--- src/rtl/read_fwft_if.sv ---
// Read-side FIFO bus: everything read_fwft exchanges with the rest of the
// FIFO except clock and reset.
//   w_ptr_sync     gray write pointer, already synchronised into r_clk
//   r_ptr_gray     registered gray read pointer, sent to the write side
//   r_en / r_addr  synchronous-read RAM port request
//   r_data_ram     RAM read data, valid one clock after r_en
//   r_data/r_valid/r_ready  first-word-fall-through consumer handshake
//   r_empty, r_almost_empty, r_level  occupancy status
// master = the read controller, slave = RAM / pointer sync / consumer side.
interface read_fwft_if #(
    parameter int ADDR_WIDTH = 10,
    parameter int DATA_WIDTH = 8
);
    logic [ADDR_WIDTH:0]   w_ptr_sync;
    logic [ADDR_WIDTH:0]   r_ptr_gray;
    logic                  r_en;
    logic [ADDR_WIDTH-1:0] r_addr;
    logic [DATA_WIDTH-1:0] r_data_ram;
    logic [DATA_WIDTH-1:0] r_data;
    logic                  r_valid;
    logic                  r_ready;
    logic                  r_empty;
    logic                  r_almost_empty;
    logic [ADDR_WIDTH+1:0] r_level;

    modport master (
        input  w_ptr_sync, r_data_ram, r_ready,
        output r_ptr_gray, r_en, r_addr, r_data, r_valid, r_empty,
               r_almost_empty, r_level
    );

    modport slave (
        output w_ptr_sync, r_data_ram, r_ready,
        input  r_ptr_gray, r_en, r_addr, r_data, r_valid, r_empty,
               r_almost_empty, r_level
    );
endinterface

--- src/rtl/read_fwft.sv ---
// Read-side controller of a dual-clock FIFO (r_clk domain).
// Owns the binary/gray read pointer, issues synchronous RAM reads and keeps a
// 2-entry output buffer so data falls through to r_data with a valid/ready
// handshake at one word per clock.
// Ports:
//   r_clk    read clock
//   r_rst_n  asynchronous active-low reset
//   bus      read_fwft_if.master (pointer exchange, RAM port, consumer, status)
module read_fwft #(
    parameter int ADDR_WIDTH = 10,
    parameter int DATA_WIDTH = 8,
    parameter int AE_THRESH  = 4
) (
    input  logic         r_clk,
    input  logic         r_rst_n,
    read_fwft_if.master  bus
);
    localparam int PW = ADDR_WIDTH + 1;   // pointer width (extra wrap bit)
    localparam int LW = ADDR_WIDTH + 2;   // level width, holds depth+2

    function automatic logic [PW-1:0] bin2gray(input logic [PW-1:0] b);
        return b ^ (b >> 1);
    endfunction

    logic [PW-1:0]         r_ptr_bin_reg, r_ptr_bin_next;
    logic [PW-1:0]         r_ptr_gray_reg;
    logic                  pend_reg, pend_next;
    logic [1:0]            buf_cnt_reg, buf_cnt_next;
    logic [DATA_WIDTH-1:0] head_reg, head_next;
    logic [DATA_WIDTH-1:0] second_reg, second_next;
    logic                  valid_reg, empty_reg, ae_reg, ae_next;
    logic [LW-1:0]         level_reg, level_next;

    logic [PW-1:0] w_bin;
    logic          ptr_empty;
    logic          pop;
    logic [2:0]    occ;
    logic          rd_en;

    // Gray to binary: each binary bit is the XOR of all gray bits at or above it.
    generate
        for (genvar gi = 0; gi < PW; gi++) begin : g_w_bin
            assign w_bin[gi] = ^bus.w_ptr_sync[PW-1:gi];
        end
    endgenerate

    assign ptr_empty = (bin2gray(r_ptr_bin_reg) == bus.w_ptr_sync);
    assign pop       = valid_reg & bus.r_ready;

    // Words that will sit in the buffer after this edge if nothing new is
    // fetched; a fetch is allowed only while that leaves room for its arrival.
    // pop implies buf_cnt >= 1, so this never underflows.
    assign occ   = {1'b0, buf_cnt_reg} + {2'b00, pend_reg} - {2'b00, pop};
    assign rd_en = ~ptr_empty & (occ < 3'd2);

    assign r_ptr_bin_next = r_ptr_bin_reg + PW'(rd_en);
    assign pend_next      = rd_en;

    always_comb begin
        head_next    = head_reg;
        second_next  = second_reg;
        buf_cnt_next = buf_cnt_reg;
        case ({pend_reg, pop})
            2'b10: begin
                // Arrival only: fill the first free slot.
                if (buf_cnt_reg == 2'd0) begin
                    head_next = bus.r_data_ram;
                end else begin
                    second_next = bus.r_data_ram;
                end
                buf_cnt_next = buf_cnt_reg + 2'd1;
            end
            2'b11: begin
                // Arrival and pop together: shift, count unchanged.
                if (buf_cnt_reg == 2'd1) begin
                    head_next = bus.r_data_ram;
                end else begin
                    head_next   = second_reg;
                    second_next = bus.r_data_ram;
                end
            end
            2'b01: begin
                if (buf_cnt_reg == 2'd2) begin
                    head_next = second_reg;
                end
                buf_cnt_next = buf_cnt_reg - 2'd1;
            end
            default: ;
        endcase
    end

    // Level counts RAM words not yet fetched, the in-flight read and the buffer.
    always_comb begin
        level_next = LW'(PW'(w_bin - r_ptr_bin_next)) + LW'(pend_next) + LW'(buf_cnt_next);
        ae_next    = (level_next <= LW'(AE_THRESH));
    end

    always_ff @(posedge r_clk or negedge r_rst_n) begin
        if (!r_rst_n) begin
            r_ptr_bin_reg  <= '0;
            r_ptr_gray_reg <= '0;
            pend_reg       <= 1'b0;
            buf_cnt_reg    <= 2'd0;
            head_reg       <= '0;
            second_reg     <= '0;
            valid_reg      <= 1'b0;
            empty_reg      <= 1'b1;
            level_reg      <= '0;
            ae_reg         <= 1'b1;
        end else begin
            r_ptr_bin_reg  <= r_ptr_bin_next;
            r_ptr_gray_reg <= bin2gray(r_ptr_bin_next);
            pend_reg       <= pend_next;
            buf_cnt_reg    <= buf_cnt_next;
            head_reg       <= head_next;
            second_reg     <= second_next;
            valid_reg      <= (buf_cnt_next != 2'd0);
            empty_reg      <= (buf_cnt_next == 2'd0);
            level_reg      <= level_next;
            ae_reg         <= ae_next;
        end
    end

    assign bus.r_ptr_gray     = r_ptr_gray_reg;
    assign bus.r_en           = rd_en;
    assign bus.r_addr         = r_ptr_bin_reg[ADDR_WIDTH-1:0];
    assign bus.r_data         = head_reg;
    assign bus.r_valid        = valid_reg;
    assign bus.r_empty        = empty_reg;
    assign bus.r_almost_empty = ae_reg;
    assign bus.r_level        = level_reg;
endmodule

--- src/flat_wrapper.sv ---
// flat-port wrapper written by rule: the top's interface ports become plain ports
module read_fwft_flat 
#(
    parameter int ADDR_WIDTH = 10,
    parameter int DATA_WIDTH = 8,
    parameter int AE_THRESH  = 4
)
  (r_clk, r_rst_n, bus_w_ptr_sync, bus_r_data_ram, bus_r_ready, bus_r_ptr_gray, bus_r_en, bus_r_addr, bus_r_data, bus_r_valid, bus_r_empty, bus_r_almost_empty, bus_r_level);
  read_fwft_if #(.ADDR_WIDTH(ADDR_WIDTH), .DATA_WIDTH(DATA_WIDTH)) bus_i ();
  input  logic r_clk;
  input  logic r_rst_n;
  input wire logic [$bits(bus_i.w_ptr_sync)-1:0] bus_w_ptr_sync;
  input wire logic [$bits(bus_i.r_data_ram)-1:0] bus_r_data_ram;
  input wire logic [$bits(bus_i.r_ready)-1:0] bus_r_ready;
  output wire logic [$bits(bus_i.r_ptr_gray)-1:0] bus_r_ptr_gray;
  output wire logic [$bits(bus_i.r_en)-1:0] bus_r_en;
  output wire logic [$bits(bus_i.r_addr)-1:0] bus_r_addr;
  output wire logic [$bits(bus_i.r_data)-1:0] bus_r_data;
  output wire logic [$bits(bus_i.r_valid)-1:0] bus_r_valid;
  output wire logic [$bits(bus_i.r_empty)-1:0] bus_r_empty;
  output wire logic [$bits(bus_i.r_almost_empty)-1:0] bus_r_almost_empty;
  output wire logic [$bits(bus_i.r_level)-1:0] bus_r_level;
  assign bus_i.w_ptr_sync = bus_w_ptr_sync;
  assign bus_i.r_data_ram = bus_r_data_ram;
  assign bus_i.r_ready = bus_r_ready;
  assign bus_r_ptr_gray = bus_i.r_ptr_gray;
  assign bus_r_en = bus_i.r_en;
  assign bus_r_addr = bus_i.r_addr;
  assign bus_r_data = bus_i.r_data;
  assign bus_r_valid = bus_i.r_valid;
  assign bus_r_empty = bus_i.r_empty;
  assign bus_r_almost_empty = bus_i.r_almost_empty;
  assign bus_r_level = bus_i.r_level;
  read_fwft #(.ADDR_WIDTH(ADDR_WIDTH), .DATA_WIDTH(DATA_WIDTH), .AE_THRESH(AE_THRESH)) u_core (.r_clk(r_clk), .r_rst_n(r_rst_n), .bus(bus_i));
endmodule
--- config.mk ---
export PLATFORM = ihp-sg13g2
export DESIGN_NAME = read_fwft_flat
export DESIGN_NICKNAME = d
export VERILOG_FILES = /design/src/rtl/read_fwft_if.sv /design/src/rtl/read_fwft.sv /design/src/flat_wrapper.sv
export SDC_FILE = /design/constraint.sdc
export NUM_CORES = 1
export LEC_CHECK = 0
export BUFFER_PORTS_ARGS = -buffer_cell sg13g2_buf_2
export CORE_ASPECT_RATIO = 2
export CORE_UTILIZATION = 45
export DETAILED_ROUTE_END_ITERATION = 16
export HOLD_SLACK_MARGIN = 0.06
export PLACE_DENSITY_LB_ADDON = 0.12
export SLEW_MARGIN = 30
export SYNTH_ARGS = -nofsm -noshare
export SYNTH_HDL_FRONTEND = slang
export SYNTH_SLANG_ARGS = --single-unit
--- constraint.sdc ---
create_clock -name r_clk -period 3.7 [get_ports r_clk]
set_input_delay 0.74 -clock r_clk [delete_from_list [all_inputs] [get_ports r_clk]]
set_output_delay 0.74 -clock r_clk [all_outputs]
set_load 0.05 [all_outputs]
Yosys cells after proc, flatten, opt, wreduce, memory -nomap -nowiden
Index checks and enable logic that the tools add are counted.

storage, ports and cells
  logic and storage cells = 60
  output and inout port bits = 45
  register bits = 56
  bits of input ports = 22

cells by class
  magnitude comparators = 2
  reduce and logical (&&, ||, !) cells = 17
  muxes and demuxes = 8
  equal/unequal tests = 10
  $add $sub $neg = 8
  bitwise logic cells = 5

operators by type and width
  kind                                                             number
  2-to-1 mux 8 bit                                                 5
  one-hot mux 8 bit (3 select lines)                               1
  bitwise XOR 11 x 10 -> 11 bit                                    2
  one-hot mux 8 bit (2 select lines)                               1
  adder 11 x 1 -> 12 bit                                           1
  adder 12 x 2 -> 12 bit                                           1
  less-or-equal comparator 12 x 3 -> 1 bit, second input constant  1
  adder 11 x 1 -> 11 bit                                           1
  equality test 11 bit                                             1
  parity 11 bit                                                    1
  subtractor 11 bit                                                1
  parity 10 bit                                                    1
  parity 9 bit                                                     1
  parity 8 bit                                                     1
  parity 7 bit                                                     1
  equality test 2 bit, second input constant                       3
  AND reduction 3 bit                                              2
  parity 6 bit                                                     1
  parity 5 bit                                                     1
  equality test 2 x 1 -> 1 bit, second input constant              2
  logical NOT 2 bit                                                2
  != test 2 x 1 -> 1 bit, second input constant                    2
  != test 2 bit, second input constant                             2
  one-hot mux 2 bit (2 select lines)                               1
  12 further kinds                                                 14

Depth between registers and ports, before layout
Gate-level depths: netlist of run 1.

  depth in word-level cells = 9
  gate-level depth with buffers = 18
  gate-level depth less buffers = 14

Worst setup path before layout of run 1
OpenSTA, ideal clock, no wires.

  kind = input -> register
  from = in bus_w_ptr_sync[5]
  to = reg u_core.level_reg[10], in the netlist u_core.bus.r_level[10]
  data arrival time = 3.159 ns
  buffers on the path = 4
  library setup time = 0.129 ns
  stages = 17
  slack = 0.413 ns
  required time = 3.571 ns
  path through = buf_2 xor2_1 or3_1 a221oi_1 buf_2 and3_1 buf_1 buf_1 nor2_1 mux2_1 a221oi_1 nor4_1 mux2_1 nand2_1 nor3_2 nand4_1 xor2_1

between the ends
  longest elaborated chain between the ends = 7
  elaborated cells on any way between the ends = 13

ends and longest elaborated chain
  element                          line                RTL
  start, declared                  flat_wrapper.sv:12  input wire logic [$bits(bus_i.w_ptr_sync)-1:0] bus_w_ptr_sync;
  equality test 11 bit (*)         read_fwft.sv:47     assign ptr_empty = (bin2gray(r_ptr_bin_reg) == bus.w_ptr_sync);
  inverter 1 bit (*)               read_fwft.sv:54     assign rd_en = ~ptr_empty & (occ < 3'd2);
  bitwise AND 1 bit (*)            read_fwft.sv:54
  named net bus_r_en               flat_wrapper.sv:16  output wire logic [$bits(bus_i.r_en)-1:0] bus_r_en;
  adder 11 x 1 -> 11 bit           read_fwft.sv:56     assign r_ptr_bin_next = r_ptr_bin_reg + PW'(rd_en);
  subtractor 11 bit                read_fwft.sv:94     level_next = LW'(PW'(w_bin - r_ptr_bin_next)) + LW'(pend_next) + LW'(buf_cnt_next);
  adder 11 x 1 -> 12 bit (*)       read_fwft.sv:94
  adder 12 x 2 -> 12 bit (*)       read_fwft.sv:94
  named net u_core.level_next[10]  read_fwft.sv:32     logic [LW-1:0] level_reg, level_next;
  end signal, assigned             read_fwft.sv:119    level_reg <= level_next;
  end, declared                    read_fwft.sv:32

Mark *: on every way through the listed nets, which the timed path passes. The rest lies on a longest branch.
A chain may end at the register's enable or synchronous reset.

Worst setup path in the final report of run 1
  from = in bus_w_ptr_sync[6]
  to = reg u_core.level_reg[10], in the netlist u_core.bus.r_level[10]

between the ends
  longest elaborated chain between the ends = 7
  elaborated cells on any way between the ends = 14

ends and longest elaborated chain
  element                          line
  equality test 11 bit             read_fwft.sv:47
  inverter 1 bit                   read_fwft.sv:54
  bitwise AND 1 bit                read_fwft.sv:54
  adder 11 x 1 -> 11 bit           read_fwft.sv:56
  subtractor 11 bit                read_fwft.sv:94
  adder 11 x 1 -> 12 bit (*)       read_fwft.sv:94
  adder 12 x 2 -> 12 bit (*)       read_fwft.sv:94
  named net u_core.level_next[10]  read_fwft.sv:32

Marked as above.

==> results of run 1 <==
-- report_power, final --
part	internal (uW)	switching (uW)	total [uW]
sequential	1200	106	1310
combinational	828	1300	2130
clock	180	144	325
total	2210	1550	3760
-- worst max path at each step --
| stage | slack (ns) | startpoint | endpoint | cells past startpoint |
|---|---|---|---|---|
| 6_report | 0.23 | bus_w_ptr_sync[6] | u_core.bus.r_level[10] | 14 |
| 5_1_grt | 0.04 | bus_w_ptr_sync[6] | u_core.bus.r_level[10] | 14 |
| 4_1_cts | 0.13 | bus_w_ptr_sync[6] | u_core.bus.r_level[10] | 15 |
| 3_5_place_dp | -0.06 | bus_w_ptr_sync[6] | u_core.bus.r_level[10] | 15 |
| 3_3_place_gp | -0.02 | bus_w_ptr_sync[0] | u_core.bus.r_almost_empty | 15 |
| 2_1_floorplan | 0.41 | bus_w_ptr_sync[5] | u_core.bus.r_level[10] | 17 |
-- final cells by class --
| class | count | area share [%] |
|---|---|---|
| Clock inverter | 1 | 0.06352 |
| Clock buffer | 9 | 2.477 |
| Inverter | 25 | 1.609 |
| Timing Repair Buffer | 112 | 10.93 |
| Multi-Input combinational cell | 398 | 53.48 |
| Sequential cell | 55 | 31.44 |
-- worst max-delay path, cell delays in order --
cell,delay [ns]
buf_2,0.11
xor2_1,0.14
nand3_1,0.12
a221oi_1,0.36
and3_1,0.29
o21ai_1,0.20
a21o_1,0.19
nand3_1,0.13
a22oi_1,0.17
a221oi_1,0.33
xnor2_1,0.25
and3_1,0.18
nand4_1,0.17
xor2_1,0.13
-- cell families after synthesis --
family / Yosys count / synth area share [%]
muxes: 46 / 10.67
and+or+nand+nor: 185 / 21.75
DFF: 55 / 34.43
xor gates and xnor gates: 74 / 13.73
AOI/OAI and AO/OA: 93 / 12.43
buffers and inverters: 66 / 7.002
-- timing repair --
action,4_1_cts,5_1_grt
setup endpoints to repair,0,5
setup buffers,0,9
hold buffers,0,0
-- metrics by stage --
step                total power (uW)  util, %  TNS [ns]  hold WS (ns)  setup WS (ns)
global placement                3415    49.29  -0.02730        0.3077       -0.01833
CTS                             3785    50.58         0        0.3201         0.1337
detailed placement              3448    49.29  -0.06183        0.3087       -0.05682
global route                    4001    50.98         0        0.3295        0.04430
floorplan                       2924        -         0        0.2989         0.4127
finish                          3765    50.98         0        0.3178         0.2292
-- placed cells by master, fill, tap and decap left out, drive strengths merged --
master and instances:
dfrbpq 55, or2 8, and3 3, nand2 36, xor2 17, mux2 46, nor3 14, nor2 32
a21o 13, inv 26, a221oi 12, a21oi 26, or3 3, nand2b 10, o21ai 36, and2 16
buf 121, and4 5, nor4 5, nor2b 5, nand3 24, nand3b 7, nand4 17, xnor2 57
a22oi 6
-- layer usage --
| layer | track usage, % | vias up |
|---|---|---|
| Metal1 | - | 2004 |
| Metal2 | 25.91 | 1830 |
| Metal3 | 9.466 | 196 |
| Metal4 | 0.3262 | 0 |
| Metal5 | 0 | - |
==> results.ini, run 1 <==
[critical_path]
crit_fanout=7
worstSetupEndpointType=flip-flop
cp-start-kind=primary input
crit_arrival_ns=3.52
critPathRequiredTime_ns=3.75
worst-r2r-cell-count=13
r2r-start=u_core.r_ptr_bin_reg[5]
rr_endpoint=u_core.bus.r_level[10]
criticalPathCategory=primary input to flip-flop
reg2reg_slack_ns=0.60

[logic_synthesis]
synth_area_leaders=dfrbpq_1 (34%), mux2_1 (11%), xnor2_1 (11%)
yosysWarnings=1
synth_flop_cell=dfrbpq_1
synth.net_count=541
yosysTopAreaCellShare_pct=34.43
synth_area_sq_um=7826
yosys-top-cells-count=xnor2_1 (57), dfrbpq_1 (55), mux2_1 (46)
synth_most_common_cell=xnor2_1
yosysTopAreaCell=dfrbpq_1
ys_types=32
ys_seq_area_share_pct=34.43
avgSynthCellArea_sq_um=15.08
netlist_instances=519
ys_seq_elements=55

[placement]
io_buffers=66
dpl.hpwl_mm=14.44
place_congestion=0.4720
place_area_sq_um=8285
placed_cells=581

[floorplanning]
fp.dieArea_sq_um=28410
start_util_pct=46.56
die_w_microns=128.2
core-area_sq_um=16810
rows=48
tapCellCount=0
die_h_microns=221.5
num_io_pins=67

[layout]
seqCellArea_sq_um=2694
fill_cells=1018
nNetsFinal=623
stdcell_area_sq_um=8569
syn_to_final_growth_pct=9.506
largest_reg_flops=12
diodes=0
fin_cells=600
multi_input_area_sq_um=4583
drive_above_1_share_pct=13.83

[timing]
layout_min_cycle_time_ns=3.471
period_share_pct=93.81
maxSlewHeadroom_pct=75.49
finalSetupViolations=0
worst_pin_slew_ns=0.6145
max_freq_ghz=0.2881
rsz0062_at_grt=false
slew_viol_final=0
skew_ns=0.004131
drv_fanout=0
finalHoldViolations=0

[clock_tree]
htreeDepth=3
cts_resized=0
cts_tree=built
ctsLongestPathBuffers=2
clk_pin_slew_ns=0.03
cts-root-buf=buf_8
clock_sinks=55
clock_latency_ns=0.18
cts_buffers=9

[detailed_routing]
postRouteAntennaNets=0
vias=4030
drc=0
drt_iter0_markers=330
drtPass1Iterations=5
wire_per_inst_microns=28.93
via_per_inst=6.717
metal3WireLength_mm=5.702
wl_metal2_mm=10.19
top_layer=Metal4
drt-total-wl_mm=17.36
wl_metal4_mm=1.462

[outcome]
status=finished clean

[global_routing]
antenna_found_initial=0
grt_start_max_net_pins=9
grt_usage_pct=8.474
grt.overflow.total=0
grt_pass1_vias=3647
grt_pass1_wl_mm=26.07

[min_path]
min_to=u_core.bus.r_data[4]
hold_path_class=flip-flop to flip-flop
worstHoldStart=u_core.bus.r_data[4]
hold_depth=1

[power_and_ir_drop]
power_density_nw_per_um2=439.3
leakage_uw=0.5512
ir_worst_vdd_uv=9754

[run]
cap_violations=0

Power figures use the tool's default switching activity.
==> inputs of run 2 (changes only) <==
--- a/config.mk
+++ b/config.mk
@@ -5,12 +5,14 @@
 export SDC_FILE = /design/constraint.sdc
 export NUM_CORES = 1
 export LEC_CHECK = 0
+export ABC_AREA = 1
 export BUFFER_PORTS_ARGS = -buffer_cell sg13g2_buf_2
 export CORE_ASPECT_RATIO = 2
 export CORE_UTILIZATION = 45
 export DETAILED_ROUTE_END_ITERATION = 16
 export HOLD_SLACK_MARGIN = 0.06
 export PLACE_DENSITY_LB_ADDON = 0.12
+export RECOVER_POWER = 100
 export SLEW_MARGIN = 30
 export SYNTH_ARGS = -nofsm -noshare
 export SYNTH_HDL_FRONTEND = slang
==> results.ini, run 2 <==
[global_routing]
grt_pass1_vias=2580  ; -29%
grt.overflow.total=0  ; unchanged
grt_usage_pct=6.861  ; -1.6 points
grt_start_max_net_pins=9  ; unchanged
antenna_found_initial=0  ; unchanged
grt_pass1_wl_mm=17.21  ; -34%

[critical_path]
cp-start-kind=primary input
criticalPathCategory=primary input to flip-flop
critPathRequiredTime_ns=3.76  ; about the same
crit_fanout=4  ; -3
crit_arrival_ns=3.13  ; -0.39 ns
worstSetupEndpointType=flip-flop

[detailed_routing]
vias=2582  ; -36%
drt_iter0_markers=146  ; -56%
wire_per_inst_microns=21.84  ; -25%
metal3WireLength_mm=3.578  ; -37%
drc=0  ; unchanged
top_layer=Metal4
wl_metal2_mm=7.104  ; -30%
drt-total-wl_mm=10.83  ; -38%
wl_metal4_microns=148  ; -90%
postRouteAntennaNets=0  ; unchanged
via_per_inst=5.206  ; -22%
drtPass1Iterations=4  ; -1

[floorplanning]
start_util_pct=46.50  ; -0.057 points
die_h_microns=197.7  ; -11%
num_io_pins=67  ; unchanged
tapCellCount=0  ; unchanged
die_w_microns=116.3  ; -9.3%
fp.dieArea_sq_um=22990  ; -19%
core-area_sq_um=12800  ; -24%
rows=42  ; -13%

[timing]
slew_viol_final=0  ; unchanged
worst_slack_ns=0.6239  ; +0.3947 ns
finalSetupViolations=0  ; unchanged
layout_min_cycle_time_ns=3.076  ; -0.3947 ns
rsz0062_at_grt=false
drv_fanout=0  ; unchanged
period_share_pct=83.14  ; -11 points
max_freq_ghz=0.3251  ; +13%
skew_ns=0.003674  ; -0.0004566 ns
maxSlewHeadroom_pct=83.58  ; +8.1 points
hold_slack_ns=0.2903  ; -0.02749 ns
finalHoldViolations=0  ; unchanged
worst_pin_slew_ns=0.4118  ; -0.2027 ns
tns_ns=0  ; unchanged

[clock_tree]
cts_buffers=9  ; unchanged
clock_sinks=55  ; unchanged
hold_buffers=0  ; unchanged
cts_resized=0  ; unchanged
htreeDepth=3  ; unchanged
cts-root-buf=buf_8
ctsLongestPathBuffers=2  ; unchanged
postCtsSetupBuffers=0  ; unchanged
clk_pin_slew_ns=0.03  ; about the same
clock_latency_ns=0.18  ; about the same
cts_tree=built

[logic_synthesis]
ys_types=22  ; -31%
synth_area_leaders=dfrbpq_1 (45%), xnor2_1 (10%), nand2_1 (10%)
yosysTopAreaCell=dfrbpq_1
yosysWarnings=1  ; unchanged
ys_seq_area_share_pct=45.26  ; +11 points
synth_most_common_cell=nand2_1
synth_area_sq_um=5953  ; -24%
avgSynthCellArea_sq_um=14.56  ; -3.5%
synth_flop_cell=dfrbpq_1
yosys-top-cells-count=nand2_1 (84), dfrbpq_1 (55), inv_1 (49)
yosysTopAreaCellShare_pct=45.26  ; +11 points
netlist_instances=409  ; -21%
ys_seq_elements=55  ; unchanged
synth.net_count=431  ; -20%

[layout]
drive_above_1_share_pct=9.476  ; -4.4 points
final_cell_mix=nand2_1 (91), buf_1 (57), inv_1 (55), dfrbpq_1 (55), nor2_1 (47)
fill_cells=807  ; -21%
syn_to_final_growth_pct=12.74
multi_input_area_sq_um=2910  ; -37%
largest_reg_flops=12  ; unchanged
seqCellArea_sq_um=2694  ; unchanged
diodes=0  ; unchanged
nNetsFinal=519  ; -17%
final_common_cell=nand2_1

[min_path]
hold_path_class=flip-flop to flip-flop

[placement]
place_ws_ns=0.6293  ; +0.6861 ns
place_congestion=0.5171  ; +9.6%
dpl.hpwl_mm=9.213  ; -36%
io_buffers=66  ; unchanged

[outcome]
status=finished clean

[run]
cap_violations=0  ; unchanged

[run 2: cell types whose count changed in the layout (fill, tap and decap cells not counted), sizes merged, moves of 13 or more]
cell | previous run | this run
a21o | 13 | 0
a21oi | 26 | 7
and2 | 16 | 3
buf | 121 | 86
inv | 26 | 55
mux2 | 46 | 8
nand2 | 36 | 99
nand4 | 17 | 0
nor2 | 32 | 52
xnor2 | 57 | 43
[run 2: final timing paths]
kind                                       from                      to  slack [ns]  depth (start not counted)
min reg2reg                u_core.bus.r_data[3]    u_core.bus.r_data[3]        0.29                          2
max                                 bus_r_ready  u_core.bus.r_level[10]        0.62                         28
min in group asynchronous               r_rst_n  u_core.bus.r_level[11]        0.85                          1
max in group asynchronous               r_rst_n    u_core.bus.r_data[5]        2.29                          3
max reg2reg                  u_core.bus.r_valid  u_core.bus.r_level[10]        1.06                         27
min                        u_core.bus.r_data[3]    u_core.bus.r_data[3]        0.29                          2
[run 2: per-layer routing]
layer   vias up  global-route usage [%]
Metal1     1485                       -
Metal2     1064                   21.18
Metal3       33                   8.067
Metal4        0                       0
Metal5        -                       0
[run 2: per-stage QoR]
stage	util [%]	instances	cell area (sq um)
after floorplan	-	409	5953
after global placement	51.80	486	6632
after detailed placement	51.80	486	6632
after CTS	53.50	496	6849
after global routing	52.42	496	6711
final	52.42	496	6711
[run 2: cell type report]
cell class	count	area share (%)
clock buffers	9	3.163
flip-flops and latches	55	40.15
inverters	54	4.380
multi-input cells	300	43.36
clock inverters	1	0.08110
repair buffers	77	8.867
[run 2: logic make-up (layout without fill, tap and decap cells)]
group / after synthesis / count (layout) / share of synthesized area (%)
AND/OR/NAND/NOR: 200 / 200 / 27.80
XOR/XNOR: 58 / 58 / 14.14
AO/OA/AOI/OAI: 34 / 34 / 5.273
buffers and inverters: 54 / 141 / 5.090
multiplexers: 8 / 8 / 2.438
flip-flops: 55 / 55 / 45.26
[run 2: worst max-delay path, stage by stage]
cell	delay (ns)
buf_2	0.05
nand2_1	0.06
inv_1	0.07
nand2b_1	0.13
nand2_1	0.08
nand2_1	0.07
xnor2_1	0.12
nor2b_1	0.12
nand2_1	0.13
nor2_2	0.10
nand2_2	0.08
nor2_2	0.06
inv_1	0.05
nor2_2	0.07
inv_1	0.06
nand2_1	0.06
nand2_1	0.06
inv_1	0.08
nand2_1	0.10
nor2b_1	0.10
nand3_1	0.07
nor2b_1	0.16
nand2_2	0.08
nor2_2	0.09
nand2_2	0.08
nor2_1	0.08
nand2_2	0.08
xnor2_1	0.10
Power of run 2 is not shown: default switching activity piles up to over one toggle a cycle in this logic, so the estimate is an artifact.
==> inputs of run 3 (changes only) <==
--- a/config.mk
+++ b/config.mk
@@ -5,7 +5,7 @@
 export SDC_FILE = /design/constraint.sdc
 export NUM_CORES = 1
 export LEC_CHECK = 0
-export ABC_AREA = 1
+export ABC_AREA = 0
 export BUFFER_PORTS_ARGS = -buffer_cell sg13g2_buf_2
 export CORE_ASPECT_RATIO = 2
 export CORE_UTILIZATION = 45
==> constraint.sdc (replaced) <==
create_clock -name r_clk -period 3.2 [get_ports r_clk]
set_input_delay 0.64 -clock r_clk [delete_from_list [all_inputs] [get_ports r_clk]]
set_output_delay 0.64 -clock r_clk [all_outputs]
set_load 0.05 [all_outputs]
==> results.ini, run 3 (synthesis results as in run 1) <==
[outcome]
status=finished clean

[clock_tree]
ctsLongestPathBuffers=2  ; unchanged
cts-root-buf=buf_8
cts_tree=built
clk_pin_slew_ns=0.04  ; about the same
clock_latency_ns=0.18  ; about the same
htreeDepth=3  ; unchanged
cts_buffers=9  ; unchanged
clock_sinks=55  ; unchanged

[detailed_routing]
postRouteAntennaNets=0  ; unchanged
drtPass1Iterations=5  ; +1
vias=4125  ; +60%
drt-total-wl_mm=17.47  ; +61%
drt_iter0_markers=331  ; +130%
wire_per_inst_microns=26.96  ; +23%
via_per_inst=6.366  ; +22%
drc=0  ; unchanged

[placement]
placed_cells=634  ; +30%
io_buffers=66  ; unchanged
place_ws_ns=-0.1406  ; -0.7699 ns
dpl.hpwl_mm=14.55  ; +58%
place_congestion=0.4989  ; -3.5%

[critical_path]
critical-path-top-delay-family=simple AND/OR/NAND/NOR gates
rr_endpoint=u_core.bus.r_almost_empty
worst-path-buf-inv=3  ; -2
crit_arrival_ns=3.08  ; -0.05 ns
r2r-start=u_core.r_ptr_bin_reg[5]
cp_cell_sequence=buf_2, xor2_1, or3_1, a221oi_1, and3_2, buf_2, nor3_1, xnor2_1, buf_2, nand2_1, nand4_1, or2_1, nand4_1, nor4_2, nand4_1
reg2reg_slack_ns=0.36  ; -0.70 ns
critPathSlowestCell=a221oi_1
path_depth=15  ; -46%
critPathRequiredTime_ns=3.23  ; -0.53 ns
crit_fanout=8  ; +4
max_stage_delay_ns=0.34  ; +0.18 ns
worstSetupEndpointType=flip-flop
criticalPathCategory=primary input to flip-flop
worst-r2r-cell-count=14  ; -48%
cp-start-kind=primary input

[global_routing]
grt_pass1_vias=3984  ; +54%
antenna_found_initial=0  ; unchanged
grt_pass1_wl_mm=26.99  ; +57%
grt.overflow.total=0  ; unchanged
grt_start_max_net_pins=9  ; unchanged
grt_usage_pct=8.705  ; +1.8 points

[layout]
post-route-util_pct=52.97  ; +0.54 points
drive_above_1_share_pct=8.488  ; -0.99 points
multi_input_area_sq_um=4605  ; +58%
fill_cells=1020  ; +26%
largest_reg_flops=12  ; unchanged
syn_to_final_growth_pct=13.77
nNetsFinal=671  ; +29%
final_cell_mix=buf_1 (123), xnor2_1 (57), dfrbpq_1 (55)
final_common_cell=buf_1
seqCellArea_sq_um=2694  ; unchanged
diodes=0  ; unchanged
fin_cells=648  ; +31%

[floorplanning]
num_io_pins=67  ; unchanged
die_w_microns=128.2  ; +10%
rows=48  ; +14%
start_util_pct=46.56  ; +0.057 points
core-area_sq_um=16810  ; +31%
fp.dieArea_sq_um=28410  ; +24%
die_h_microns=221.5  ; +12%
tapCellCount=0  ; unchanged

[run]
cap_violations=0  ; unchanged

[timing]
slew_viol_final=0  ; unchanged
drv_fanout=0  ; unchanged
rsz0062_at_grt=true
finalSetupViolations=0  ; unchanged
maxSlewHeadroom_pct=74.60  ; -9.0 points
tns_ns=0  ; unchanged
layout_min_cycle_time_ns=3.050
period_share_pct=95.31
max_freq_ghz=0.3279
worst_slack_ns=0.1501  ; -0.4737 ns
worst_pin_slew_ns=0.6369  ; +0.2251 ns
finalHoldViolations=0  ; unchanged
skew_ns=0.006478  ; +0.002804 ns

[power_and_ir_drop]
seqPwrFrac_pct=33.5
power_density_nw_per_um2=507.0
finalPower_uw=4514
pwr-share-comb_pct=58.1
power.internal_uw=2654
ir_worst_vdd_uv=7416
switching_share_pct=41.19
clkPwrFrac_pct=8.4
p_sw_uw=1859
leakage_uw=0.5295

[min_path]
hold_depth=1  ; -1
hold_path_class=flip-flop to flip-flop
min_to=u_core.bus.r_data[4]
worstHoldStart=u_core.bus.r_data[4]

==> run 3: cell types whose count changed in the layout (fill, tap and decap cells not counted), sizes merged, moves of 14 or more <==
cell | before | now
buf | 86 | 169
nand2 | 99 | 36
mux2 | 8 | 46
inv | 55 | 26
nor2 | 52 | 32
a21oi | 7 | 26
nand4 | 0 | 17
xnor2 | 43 | 57
==> run 3: metrics by stage <==
step	hold WS (ns)	area (sq um)
after floorplan	0.2989	7826
after global placement	0.3081	8700
after detailed placement	0.3086	8700
after CTS	0.3201	8918
after global routing	0.3263	8903
final	0.3171	8903
==> run 3: timing repair <==
item                       4_1_cts  5_1_grt
hold buffers                     0        0
hold endpoints to repair         0        0
gates resized for setup          0        4
setup buffers                    0        4
setup endpoints to repair        0        4
==> run 3: worst register-to-register path: stages, from the launching register on <==
cell and delay [ns]:
dfrbpq_1 0.29, xor2_1 0.18, nand3_1 0.10, a221oi_1 0.37, and3_2 0.27, buf_2 0.15, nor3_1 0.12, xnor2_1 0.13
buf_2 0.18, nand2_1 0.15, nand4_1 0.08, or2_1 0.08, nand4_1 0.24, nor4_2 0.20, nand4_1 0.15
==> run 3: worst max-delay path by stage <==
| stage | startpoint | slack (ns) | end |
|---|---|---|---|
| after floorplan | bus_w_ptr_sync[5] | 0.01 | u_core.bus.r_level[10] |
| after global placement | bus_w_ptr_sync[9] | -0.05 | u_core.bus.r_almost_empty |
| after detailed placement | bus_w_ptr_sync[5] | -0.14 | u_core.bus.r_almost_empty |
| after CTS | bus_w_ptr_sync[5] | 0.05 | u_core.bus.r_almost_empty |
| after global routing | bus_w_ptr_sync[9] | -0.03 | u_core.bus.r_almost_empty |
| final | bus_w_ptr_sync[5] | 0.15 | u_core.bus.r_almost_empty |
==> run 3: layout make-up <==
type | count | area share (%)
clock buffer | 9 | 2.384
clock inverter | 1 | 0.06114
inverter | 25 | 1.549
multi-input combinational | 398 | 51.72
sequential | 55 | 30.26
timing repair buffer | 160 | 14.02
==> run 3: power groups by stage <==
| stage | combinational [uW] | sequential (uW) | clock [uW] |
|---|---|---|---|
| after floorplan | 1560 | 1820 | 0 |
| after global placement | 2620 | 1520 | 0 |
| after detailed placement | 2650 | 1530 | 0 |
| after CTS | 2660 | 1520 | 393 |
| after global routing | 2860 | 1540 | 414 |
| final | 2620 | 1510 | 381 |
==> run 3: per-layer routing <==
metal   wire [microns]  vias up  GRT usage [%]  share of wire [%]
Metal4            1337        2         0.7175                7.7
Metal3            5926      159          10.02                 34
Metal1               -     2104              -                  -
Metal5               6        -              0              0.034
Metal2           10200     1860          25.86                 58
